--- config.mk ---
export PLATFORM = asap7
export DESIGN_NAME = fetch_controller
export DESIGN_NICKNAME = d
export VERILOG_FILES = /design/src/rtl/fetch_controller.sv
export SDC_FILE = /design/constraint.sdc
export NUM_CORES = 1
export LEC_CHECK = 0
export ABC_AREA = 1
export CAP_MARGIN = 20
export CORE_MARGIN = 1.2
export CORE_UTILIZATION = 50
export CORNER = TC
export CTS_CLUSTER_SIZE = 8
export DETAILED_ROUTE_END_ITERATION = 8
export DONT_BUFFER_PORTS = 1
export PLACE_DENSITY = 0.68
export SYNTH_ARGS = -nofsm -noshare
export SYNTH_HDL_FRONTEND = slang
export SYNTH_SLANG_ARGS = --single-unit
--- constraint.sdc ---
# times in ps, capacitances in fF
create_clock -name clk -period 705 [get_ports clk]
set_input_delay 176.25 -clock clk [delete_from_list [all_inputs] [get_ports clk]]
set_output_delay 176.25 -clock clk [all_outputs]
set_load 2 [all_outputs]
--- src/rtl/fetch_controller.sv ---
// Instruction fetch controller: walks a PC through a combinational instruction
// memory, presents one registered instruction at a time and handles redirects.
module fetch_controller #(
    parameter logic [31:0] RESET_PC  = 32'h0000_0000,
    parameter logic [31:0] LAST_ADDR = 32'h0000_001C
) (
    input  logic        clk,
    input  logic        rst,
    input  logic        start,
    output logic [31:0] imem_addr,
    input  logic [31:0] imem_data,
    output logic [31:0] inst_out,
    output logic [31:0] pc_out,
    output logic        inst_valid,
    input  logic        inst_ready,
    input  logic        branch_en,
    input  logic [31:0] branch_target,
    output logic        halted,
    output logic        fault,
    output logic [15:0] fetch_count
);

    typedef enum logic [1:0] {
        ST_IDLE  = 2'd0,
        ST_RUN   = 2'd1,
        ST_HALT  = 2'd2,
        ST_FAULT = 2'd3
    } state_t;

    state_t      state_r;
    logic [31:0] pc_r;

    logic accepted_s;
    logic slot_free_s;
    logic redirect_s;
    logic branch_ok_s;
    logic branch_bad_s;
    logic past_end_s;
    logic zero_word_s;

    function automatic logic [15:0] sat_inc(input logic [15:0] count);
        if (count == 16'hFFFF) begin
            sat_inc = count;
        end else begin
            sat_inc = count + 16'd1;
        end
    endfunction

    function automatic logic word_aligned(input logic [31:0] addr);
        word_aligned = (addr[1:0] == 2'b00);
    endfunction

    assign imem_addr = pc_r;

    // Handshake and redirect decode shared by the state machine.
    always_comb begin
        accepted_s   = inst_valid & inst_ready;
        slot_free_s  = ~inst_valid | inst_ready;
        past_end_s   = (pc_r > LAST_ADDR);
        zero_word_s  = (imem_data == 32'h0000_0000);
        if ((state_r == ST_RUN) || (state_r == ST_HALT)) begin
            redirect_s = branch_en;
        end else begin
            redirect_s = 1'b0;
        end
        branch_ok_s  = redirect_s & word_aligned(branch_target);
        branch_bad_s = redirect_s & ~word_aligned(branch_target);
    end

    // Fetch state machine with all outputs registered.
    always_ff @(posedge clk or posedge rst) begin
        if (rst) begin
            state_r     <= ST_IDLE;
            pc_r        <= RESET_PC;
            inst_out    <= 32'h0000_0000;
            pc_out      <= 32'h0000_0000;
            inst_valid  <= 1'b0;
            halted      <= 1'b0;
            fault       <= 1'b0;
            fetch_count <= 16'h0000;
        end else begin
            // Acceptance is counted whatever else happens in the same cycle.
            if (accepted_s) begin
                fetch_count <= sat_inc(fetch_count);
            end else begin
                fetch_count <= fetch_count;
            end

            if (branch_ok_s) begin
                state_r    <= ST_RUN;
                pc_r       <= branch_target;
                inst_valid <= 1'b0;
                halted     <= 1'b0;
            end else if (branch_bad_s) begin
                state_r    <= ST_FAULT;
                inst_valid <= 1'b0;
                halted     <= 1'b0;
                fault      <= 1'b1;
            end else begin
                case (state_r)
                    ST_IDLE: begin
                        if (start) begin
                            state_r <= ST_RUN;
                        end else begin
                            state_r <= ST_IDLE;
                        end
                    end
                    ST_RUN: begin
                        if (!slot_free_s) begin
                            state_r <= ST_RUN;
                        end else if (past_end_s || zero_word_s) begin
                            // PC stays on the terminating address for inspection.
                            state_r    <= ST_HALT;
                            inst_valid <= 1'b0;
                            halted     <= 1'b1;
                        end else begin
                            inst_out   <= imem_data;
                            pc_out     <= pc_r;
                            inst_valid <= 1'b1;
                            pc_r       <= pc_r + 32'd4;
                        end
                    end
                    ST_HALT: begin
                        state_r <= ST_HALT;
                        halted  <= 1'b1;
                    end
                    ST_FAULT: begin
                        state_r <= ST_FAULT;
                        fault   <= 1'b1;
                    end
                    default: begin
                        state_r    <= ST_FAULT;
                        inst_valid <= 1'b0;
                        fault      <= 1'b1;
                    end
                endcase
            end
        end
    end

endmodule

After elaboration in Yosys (flattened, before gate mapping). Cells that the tools add are included.

Register bits after elaboration: 117. Bits of input ports: 69. Output and inout bits: 115. Word-level logic and storage cells: 71.

$add $sub $neg: 2. Magnitude comparators: 1. Equal/unequal tests: 9. Muxes and demuxes: 24. Bitwise logic cells: 10. Reduce and logical (&&, ||, !) cells: 17.

Operator list (number): $mux W32 (5); $add A32 B3 Y32 const B (1); $gt A32 B5 Y1 const B (1); $logic_not A32 Y1 (1); $add A16 B1 Y16 const B (1); $eq A16 B16 Y1 const B (1); $mux W1 (13); $mux W2 (4); $pmux W2 S4 (1); $not A1 Y1 (6); $reduce_and A2 Y1 (3); $reduce_bool A2 Y1 (3); $reduce_bool A3 Y1 (2); $ne A5 B4 Y1 const B (1); $reduce_and A5 Y1 (1); $eq A2 B2 Y1 const B (2); $logic_not A2 Y1 (2); $ne A2 B2 Y1 const B (2); $ne A4 B3 Y1 const B (1); $ne A4 B4 Y1 const B (1); $reduce_and A4 Y1 (1); $reduce_bool A4 Y1 (1); $and A1 B1 Y1 (3); $reduce_and A3 Y1 (1); 4 further kinds (5).

Depth between registers and ports, before layout. Gate-level depths: netlist of the first run.

Depth in word-level cells: 7. Gate-level depth with buffers: 11. Mapped depth without buffers: 10.

Least setup slack after synthesis of the first run. OpenSTA, ideal clock, no wires.

Kind: input -> register. Start point: in imem_data[30]. End point: reg pc_r[11] (netlist: imem_addr[11]). Setup time: 28.0 ps. Data arrival time: 363.9 ps. Data required time: 677.0 ps. Path slack: 313.1 ps. Cell stages on the path: 9. Path buffers: 1. Cells stage by stage: OR4x1 NOR2x1 NAND2x1 NOR2x1 NOR2x1 AOI21x1 INVx4 BUFx12f OAI21x1.

Cells in the longest elaborated chain, start to end: 4.

Ends and longest elaborated chain: start: declaration (RTL line 11) `input logic [31:0] imem_data,`; $logic_not A32 Y1 (RTL line 60) `zero_word_s = (imem_data == 32'h0000_0000);`; $logic_or A1 B1 Y1 (RTL line 111) `end else if (past_end_s || zero_word_s) begin`; $ne A2 B2 Y1 (no line); $reduce_and A4 Y1 (no line); end signal: assignment (RTL line 91) `pc_r <= branch_target;`; end signal: assignment (RTL line 120) `pc_r <= pc_r + 32'd4;`; end: declaration (RTL line 31) `logic [31:0] pc_r;`.

No other way between the ends. A chain may end at the register's enable or synchronous reset.

Worst setup path in the final report of the first run.
Start point: reg state_r[1]. End point: reg pc_r[7] (netlist: imem_addr[7]).

Cells in the longest elaborated chain, start to end: 6. Elaborated cells between the ends (all ways): 12. Classes of those cells: eq/ne (4); mux (2); bitwise (2); reduce/logical (4).

Ends and longest elaborated chain: start: declaration (RTL line 30) `state_t state_r;`; start signal: assignment (RTL line 73) `state_r <= ST_IDLE;`; start signal: assignment (RTL line 90) `state_r <= ST_RUN;`; start signal: assignment (RTL line 95) `state_r <= ST_FAULT;`; $eq A2 B1 Y1 or $eq A2 B2 Y1 (tied branches) (RTL line 61, 100); $logic_or A1 B1 Y1 (RTL line 61) `if ((state_r == ST_RUN) || (state_r == ST_HALT)) begin`; $mux W1 (RTL line 61); $and A1 B1 Y1, on equally long branches (RTL line 66, 67); $ne A2 B2 Y1 (no line) or $reduce_bool A2 Y1 (tied branches); $reduce_and A4 Y1 (no line).

Parallel ways exist; a longest one is shown, timed or not.

==> results of run 1 <==
power by group:
group / internal, uW / switching [uW] / total, uW
registers: 205 / 28.8 / 234
clock network: 140 / 78.4 / 219
logic: 51.7 / 70.7 / 122
total: 397 / 178 / 575
path summary, 6_finish.rpt:
kind / slack [ps] / cells past startpoint / endpoint / start
hold reg to reg: 56 / 1 / inst_out[16] / inst_out[16]
hold / removal: 56 / 1 / inst_out[16] / inst_out[16]
setup reg to reg: 301 / 8 / imem_addr[7] / state_r[1]
min in group asynchronous: 113 / 1 / pc_out[18] / rst
setup / recovery: 301 / 8 / imem_addr[7] / state_r[1]
max in group asynchronous: 445 / 2 / imem_addr[11] / rst
cell type report:
cell class / count / share of cell area
Tie cell: 117 / 0.0554
Timing Repair Buffer: 5 / 0.00852
Multi-Input combinational cell: 288 / 0.325
Clock buffer: 25 / 0.0514
Clock inverter: 6 / 0.00552
Tap cell: 92 / 0.0290
Sequential cell: 113 / 0.463
Inverter: 124 / 0.0612
flip-flops by register name, summed over array words and instances, names as in the netlist:
name	cells
fault	1
fetch_count	16
halted	1
imem_addr	30
inst_out	32
inst_valid	1
pc_out	30
state_r	2
routing by layer:
layer	global-route usage	vias up	routed length (um)
M1	-	1767	-
M2	0.171	2632	525
M3	0.151	324	672
M4	0.0475	118	192
M5	0.0477	4	141
M6	0	0	0
M7	0	-	0
worst register-to-register path, stage delays in order (launching register included):
cell and delay, ps:
DFFASRHQNx1 88, XOR2x1 45, NAND2x2 19, OR3x1 18, BUFx3 45, INVx4 56, AOI21x1 53, INVx4 38
OAI21x1 21
stage by stage:
step / hold slack (ps) / setup slack, ps
after floorplan: 54.8 / 227
after global placement: 56.2 / 240
after detailed placement: 56.8 / 234
after CTS: 56.4 / 300
after global routing: 57.5 / 281
final: 56.0 / 301
cell families (layout without fill, tap and decap cells):
family                 after synthesis  after routing  synth area share
AND/OR/NAND/NOR                    167            167             0.196
buffers and inverters              146            160            0.0962
flip-flops                         113            113             0.530
AO/OA/AOI/OAI                      106            106             0.147
XOR/XNOR                            15             15            0.0300
other                                2            117           0.00108
cell usage in the layout, fill, tap and decap left out, types with 2 or more instances in the layout:
cell	count
AND2x2	7
AND3x1	3
AND4x1	8
AO21x1	14
AOI21x1	10
BUFx10	19
BUFx3	4
BUFx8	4
DFFASRHQNx1	113
INVx1	115
INVx2	5
INVx3	3
INVx4	6
NAND2x1	80
NAND2x2	2
NAND3x2	2
NOR2x1	51
NOR2x2	2
NOR3x1	2
OA21x2	13
OAI21x1	67
OR3x1	2
OR4x1	6
TIEHIx1	113
TIELOx1	4
XOR2x2	13
==> flow_summary.ini, run 1 <==
[power]
leakage_uw = 0.0663
ir_worst_vdd_mv = 2.05
power_uw = 575
p_per_area_nw_per_um2 = 6220

[finish]
multi_input_area_um2 = 30.1
post-route-util = 0.589
final_nets = 735
syn_to_final_growth_pct = 14.4
diodes = 0
drive_gt1_frac = 0.128
finalNonFillerCells = 770
fillCellCount = 833
stdcell_area_um2 = 92.4
regArea_um2 = 42.8

[sta]
hold_viol = 0
timing.setup.tns_ps = 0
final-setup-viol-count = 0
clock.fmax_mhz = 2470
report.final.slew_viol_count = 0
tightest_slew_ps = 223
timing.final.crit_share = 0.573
slew_headroom = 0.302
fin_skew_ps = 5.05
rsz0062_at_grt = false
fin_crit_ps = 404

[yosys]
syn_area_per_cell_um2 = 0.147
synth_seq_area_share = 0.530
synth-seq-cells = 113
yosys_most_used_dff = DFFASRHQNx1
yosys-top-cells-count = 116 x INVx1, 113 x DFFASRHQNx1, 80 x NAND2x1, 67 x OAI21x1, 51 x NOR2x1
async_flop_share = 1.00
syn_inst = 549
synth_cell_types = 33
synth_area_leaders = DFFASRHQNx1 53%, OAI21x1 9.7%, NAND2x1 8.7%
yosys_warnings = 1
yosysTopAreaCell = DFFASRHQNx1
synth.most_common_cell = INVx1
syn-cell-area_um2 = 80.8
synth_top_area_frac = 0.530

[clock_tree]
cts_num_sinks = 113
cts_root_buf = BUFx4
ctsHtreeMaxLevel = 4
cts_resized = 0
clk_latency_ps = 82
path_clk_slew_ps = 14
hold_buffers = 0
cts_tree = done
numCtsBuffers = 17
clock_path_buffers = 2
cts_setup_buffers = 0

[route]
vias = 4845
viasPerCell = 6.29
wl_mm = 1.53
ant_nets = 0
route.detailed.drc = 0
wire_per_inst_um = 1.99
dr.pass1.iters = 3
drt_iter0_markers = 103

[critical_path]
cp_max_fo = 26
slowest_delay_ps = 88
crit_top_cell = INVx4
end_kind = register
required_ps = 764
crit_path_top_delay_cell = DFFASRHQNx1
path_class = reg -> reg
startpoint_type = register
crit_arrival_ps = 464
critical_path.cell_chain = XOR2x1 > NAND2x2 > OR3x1 > BUFx3 > INVx4 > AOI21x1 > INVx4 > OAI21x1
critical-path-top-delay-family = buffers and inverters
crit_buf_inv = 3

[hold_path]
hold_path_class = reg -> reg

[placed_design]
place_hpwl_mm = 1.17
place_area_um2 = 86.7
port_buffers = 0
gp_congestion = 0.560
dp.cells = 738

[floorplan]
fp.dieW_um = 15.1
core_um2 = 157
dieArea_um2 = 228
die_h_um = 15.1
pin_count = 184
num_rows = 46
start_util = 0.515

[run]
cap_violations = 0

[run_status]
status = completed

[global_route]
grt_start_max_net_pins = 70
grt-ovfl-total = 0
first_global_vias = 4721
grt_pass1_wl_mm = 2.42
grt_usage = 0.0835
No activity file was read; power rests on OpenSTA's default activity.
==> run 2: changes to the inputs <==
Settings changed: ABC_AREA 1 to 0, PLACE_DENSITY 0.68 to 0.7.
Clock period 705 ps to 340 ps, I/O delays scaled along.
==> run 2 against run 1 <==
Effect of this change:
- sequential cell count stayed put
- setup slack worse by 290 ps
- maximum frequency increased by 24%
- register-to-register slack worse by 290 ps
- largest cell class unchanged
- first-iteration DRC count is 75% higher
- die area decreased by 4.4%
- wire length down 1.6%
- combinational power increased by 97%
- hold slack worse by 50 ps
- cell count fell by 3.9%
- utilization rose by 0.92 points
- critical path type unchanged
==> flow_summary.ini, run 2 <==
[run]
cap_violations = 0

[floorplan]
pin_count = 184
die_h_um = 14.8
start_util = 0.512
num_rows = 45
dieArea_um2 = 218
core_um2 = 150
fp.dieW_um = 14.8

[global_route]
grt-ovfl-total = 0
first_global_vias = 4535
grt_pass1_wl_mm = 2.35
grt_start_max_net_pins = 85
grt_usage = 0.0857

[clock_tree]
clk_latency_ps = 82
cts_root_buf = BUFx4
cts_tree = done
cts_num_sinks = 113
path_clk_slew_ps = 15
clock_path_buffers = 2
numCtsBuffers = 17
ctsHtreeMaxLevel = 4

[critical_path]
critical_path.cell_chain = AND4x1 > AND5x1 > AND4x2 > NAND3x2 > BUFx10 > NAND2x1 > OA21x2
end_kind = register
slowest_delay_ps = 66
critical-path-top-delay-family = simple AND/OR/NAND/NOR gates
path_class = reg -> reg
crit_buf_inv = 1
required_ps = 401
crit_arrival_ps = 387
crit_path_top_delay_cell = DFFASRHQNx1
cp_max_fo = 31
startpoint_type = register

[route]
ant_nets = 0
wl_mm = 1.51
m4_length_um = 267
vias = 4697
wl_m3_um = 655
route.detailed.drc = 0
viasPerCell = 6.35
routedLengthm2_um = 484
dr.pass1.iters = 4
wire_per_inst_um = 2.04
drt_iter0_markers = 180

[power]
power_uw = 1120
p_per_area_nw_per_um2 = 12500
ir_worst_vdd_mv = 3.99
leakage_uw = 0.0706

[sta]
tightest_slew_ps = 129
slew_headroom = 0.596
timing.final.crit_share = 0.959
worst_slack_ps = 14.0
fin_skew_ps = 5.31
hold_viol = 0
fin_crit_ps = 326
final-setup-viol-count = 0
clock.fmax_mhz = 3070
rsz0062_at_grt = false
report.final.slew_viol_count = 0

[finish]
syn_to_final_growth_pct = 16.9
final_common_cell = INVx1
drive_gt1_frac = 0.245
mostFrequentLayoutCells = 117 x INVx1, 113 x DFFASRHQNx1, 113 x TIEHIx1
fillCellCount = 771
final_nets = 706
largest_reg_flops = 32
regMostFlops = inst_out
diodes = 0

[yosys]
synth-compound-area-share = 0.106
yosys_most_used_dff = DFFASRHQNx1
async_flop_share = 1.00
synth_seq_area_share = 0.560
yosys.area_share.xor_xnor = 0.0231
yosys_warnings = 1
synth.most_common_cell = INVx1
synth-simple-area-share = 0.216
yosys-top-cells-count = 118 x INVx1, 113 x DFFASRHQNx1, 40 x NAND2x1, 36 x OA21x2, 29 x AO21x1
synth_comb_area_leader = simple AND/OR/NAND/NOR gates
syn_inst = 511
synth_top_area_frac = 0.560
syn-cell-area_um2 = 76.5
syn_area_per_cell_um2 = 0.150
synth_area_leaders = DFFASRHQNx1 56%, INVx1 6.7%, OA21x2 4.8%
yosysTopAreaCell = DFFASRHQNx1
synth-adder-area-share = 0.00171
synth_cell_types = 33
synth-seq-cells = 113

[hold_path]
hold_path_class = in -> reg

[placed_design]
port_buffers = 0
preCtsSetupSlack_ps = -17.5
place_hpwl_mm = 1.16
gp_congestion = 0.575

[run_status]
status = completed
==> run 2: final cells by class <==
type / count / area, um^2 / share of cell area
clock inverters: 10 / 0.860 / 0.00961
repair buffers: 14 / 1.91 / 0.0213
multi-input cells: 256 / 26.6 / 0.297
tie cells: 117 / 5.12 / 0.0572
clock buffers: 22 / 4.36 / 0.0487
well taps: 90 / 2.62 / 0.0293
inverters: 118 / 5.19 / 0.0580
flip-flops and latches: 113 / 42.8 / 0.479
==> run 2: where the power goes <==
group / total, uW / internal (uW) / switching [uW]
Clock: 451 / 277 / 173
Combinational: 240 / 102 / 138
Sequential: 431 / 388 / 43.1
==> run 2: kinds of logic after synthesis <==
group                    after synthesis
AO/OA/AOI/OAI                         81
XOR/XNOR                              11
adder cells (fa/ha/maj)                1
buffers and inverters                140
flip-flops                           113
other                                  2
AND/OR/NAND/NOR                      163
==> run 2: worst register-to-register path: cells and delay by family (launching register included) <==
family	cells	stage delay (ps)
AND/OR/NAND/NOR	5	176
flip-flops	1	66
buffers and inverters	1	41
AO/OA/AOI/OAI	1	23
==> run 2: per-stage QoR <==
stage | TNS (ps) | util | cells | cell area (um^2) | hold WS (ps)
CTS | 0 | 0.598 | 739 | 89.4 | 0.533
global placement | -498 | 0.563 | 707 | 84.2 | 69.9
floorplan | 0 | - | 626 | 81.8 | 66.6
finish | 0 | 0.598 | 740 | 89.5 | 6.41
global route | 0 | 0.598 | 740 | 89.5 | 0.299
detailed placement | -762 | 0.563 | 707 | 84.2 | 71.2
==> run 2: repair_timing <==
action,in CTS,in global routing
setup buffers,0,0
endpoints found under the hold margin,0,6
endpoints found under the setup margin,0,3
gates resized for setup,0,1
hold buffers,0,1
==> run 2: final timing paths <==
check / depth (start not counted) / start / slack, ps / to
max: 7 / imem_addr[11] / 14 / inst_out[28]
min: 1 / branch_target[25] / 6 / imem_addr[25]
max reg2reg: 7 / imem_addr[11] / 14 / inst_out[28]
min reg2reg: 2 / inst_out[13] / 71 / inst_out[13]
max in group asynchronous: 3 / rst / 199 / imem_addr[27]
min in group asynchronous: 2 / rst / 21 / pc_out[30]
==> run 2: routing by layer <==
| layer | GRT usage | vias up | share of wire |
|---|---|---|---|
| M5 | 0.0334 | 0 | 0.066 |
| M6 | 0 | 0 | 0 |
| M4 | 0.0636 | 98 | 0.18 |
| M1 | - | 1704 | - |
| M7 | 0 | - | 0 |
| M2 | 0.176 | 2526 | 0.32 |
| M3 | 0.154 | 369 | 0.43 |
==> run 3: changes to the inputs <==
Settings changed: PLACE_DENSITY 0.7 to 0.73.
==> run 3 against run 2 <==
Effect of this change:
- non-clock buffer count increased by 2
- sequential cell count unchanged
- design area increased by 0.60%
- total power increased by 1.8%
- wire length increased by 1.0%
- setup slack improved by 1.4 ps
- critical path depth unchanged
- global-route usage about the same
- clock power increased by 4%
- clock skew decreased by 0.37 ps
- largest power group unchanged
==> flow_summary.ini, run 3 (synthesis results as in run 2) <==
[clock_tree]
ctsHtreeMaxLevel = 4
cts_tree = done
cts_num_sinks = 113
path_clk_slew_ps = 13
numCtsBuffers = 17
clk_latency_ps = 82
clock_path_buffers = 2
cts_root_buf = BUFx4

[placed_design]
place_hpwl_mm = 1.17
preCtsSetupSlack_ps = -13.0
gp_congestion = 0.567
port_buffers = 0
place_area_um2 = 84.5

[sta]
worst_slack_ps = 15.3
report.final.slew_viol_count = 0
hold_viol = 0
final-setup-viol-count = 0
holdWs_ps = 8.06
timing.final.crit_share = 0.955
slew_headroom = 0.581
rsz0062_at_grt = false
tightest_slew_ps = 134
clock.fmax_mhz = 3080
fin_skew_ps = 4.94
fin_crit_ps = 325

[power]
p_int_uw = 807
leakage_uw = 0.0720
p_per_area_nw_per_um2 = 12700
power_uw = 1140
switching_share = 0.293
ir_worst_vdd_mv = 3.81
combPwrFrac = 0.210
p_clk_frac = 0.412
p_switching_uw = 335
p_seq_frac = 0.378

[floorplan]
fp.dieW_um = 14.8
core_um2 = 150
die_h_um = 14.8
dieArea_um2 = 218
start_util = 0.512
pin_count = 184
num_rows = 45

[finish]
syn_to_final_growth_pct = 17.6
fillCellCount = 767
mostFrequentLayoutCells = 117 x INVx1, 113 x DFFASRHQNx1, 113 x TIEHIx1
final_common_cell = INVx1
largest_reg_flops = 32
final_nets = 708
drive_gt1_frac = 0.245
regMostFlops = inst_out
stdcell_area_um2 = 90.0
post-route-util = 0.602
diodes = 0

[route]
drt_iter0_markers = 126
wl_mm = 1.52
m4_length_um = 241
route.detailed.drc = 0
highest_layer = M5
dr.pass1.iters = 3
viasPerCell = 6.44
ant_nets = 0
vias = 4765
routedLengthm2_um = 474
wire_per_inst_um = 2.06
wl_m3_um = 676

[critical_path]
path_class = reg -> reg
end_kind = register
cp_max_fo = 54
r2r_start = imem_addr[10]
startpoint_type = register
r2r_cells = 7
crit_arrival_ps = 386
reg2reg_slack_ps = 15
required_ps = 402
r2r-end = inst_out[28]

[run]
cap_violations = 0

[hold_path]
whs_path_depth = 1
min_to = imem_addr[26]
hold_path_class = in -> reg
hold_path_startpoint = branch_target[26]

[run_status]
status = completed

[global_route]
grt-ovfl-total = 0
first_global_vias = 4503
grt_pass1_wl_mm = 2.31
grt_usage = 0.0854
grt_start_max_net_pins = 85
==> run 3: changes by cell type in the layout (fill, tap and decap cells not counted) <==
cell,delta
INVx6,-1
BUFx6f,+4
BUFx10,-1
INVx3,-4
INVx5,-1
INVx4,-3
BUFx3,-1
BUFx2,+2
BUFx8,+5
==> run 3: routing by layer <==
layer  global-route usage  up-vias
M2                  0.166     2572
M1                      -     1707
M3                  0.156      362
M6                      0        0
M7                      0        -
M5                 0.0476        0
M4                 0.0557      124
==> run 3: critical path, cell delays in order, from the launching register on <==
cell and delay [ps]:
DFFASRHQNx1 66, AND4x1 34, AND5x1 43, AND4x2 46
NAND3x2 19, BUFx24 39, NAND2x1 20, OA21x2 24
==> run 3: through the flow <==
stage / TNS (ps) / std cells
after detailed placement: -453 / 709
final: 0 / 740
after global routing: 0 / 740
after floorplan: 0 / 626
after global placement: -275 / 709
after CTS: 0 / 740
==> run 3: power by group through the flow <==
stage               Combinational (uW)  Sequential, uW  Clock (uW)
floorplan                          216             432           0
global placement                   238             437           0
detailed placement                 240             439           0
CTS                                241             432         477
global route                       253             437         492
finish                             240             432         470
==> run 3: layout make-up <==
class                   instances  area, um^2  area share
tie cells                     117        5.12      0.0569
clock inverters                 1      0.0875    0.000972
well taps                      90        2.62      0.0292
flip-flops and latches        113        42.8       0.476
inverters                     118        5.19      0.0577
multi-input cells             256        26.6       0.295
repair buffers                 16        2.20      0.0245
clock buffers                  29        5.38      0.0598
==> run 3: worst max path at each step <==
stage	end	slack (ps)	startpoint
3_3_place_gp	imem_addr[5]	-11	imem_data[30]
6_report	inst_out[28]	15	imem_addr[10]
5_1_grt	inst_out[28]	2	imem_addr[7]
2_1_floorplan	pc_out[10]	0.3	imem_data[30]
3_5_place_dp	inst_out[23]	-13	imem_data[13]
4_1_cts	inst_out[28]	15	imem_addr[7]
==> run 3: repair_timing <==
action	in CTS	in global routing
gates resized for setup	0	1
setup buffers	0	0
endpoints found under the hold margin	3	0
hold buffers	1	0
setup endpoints to repair	0	7
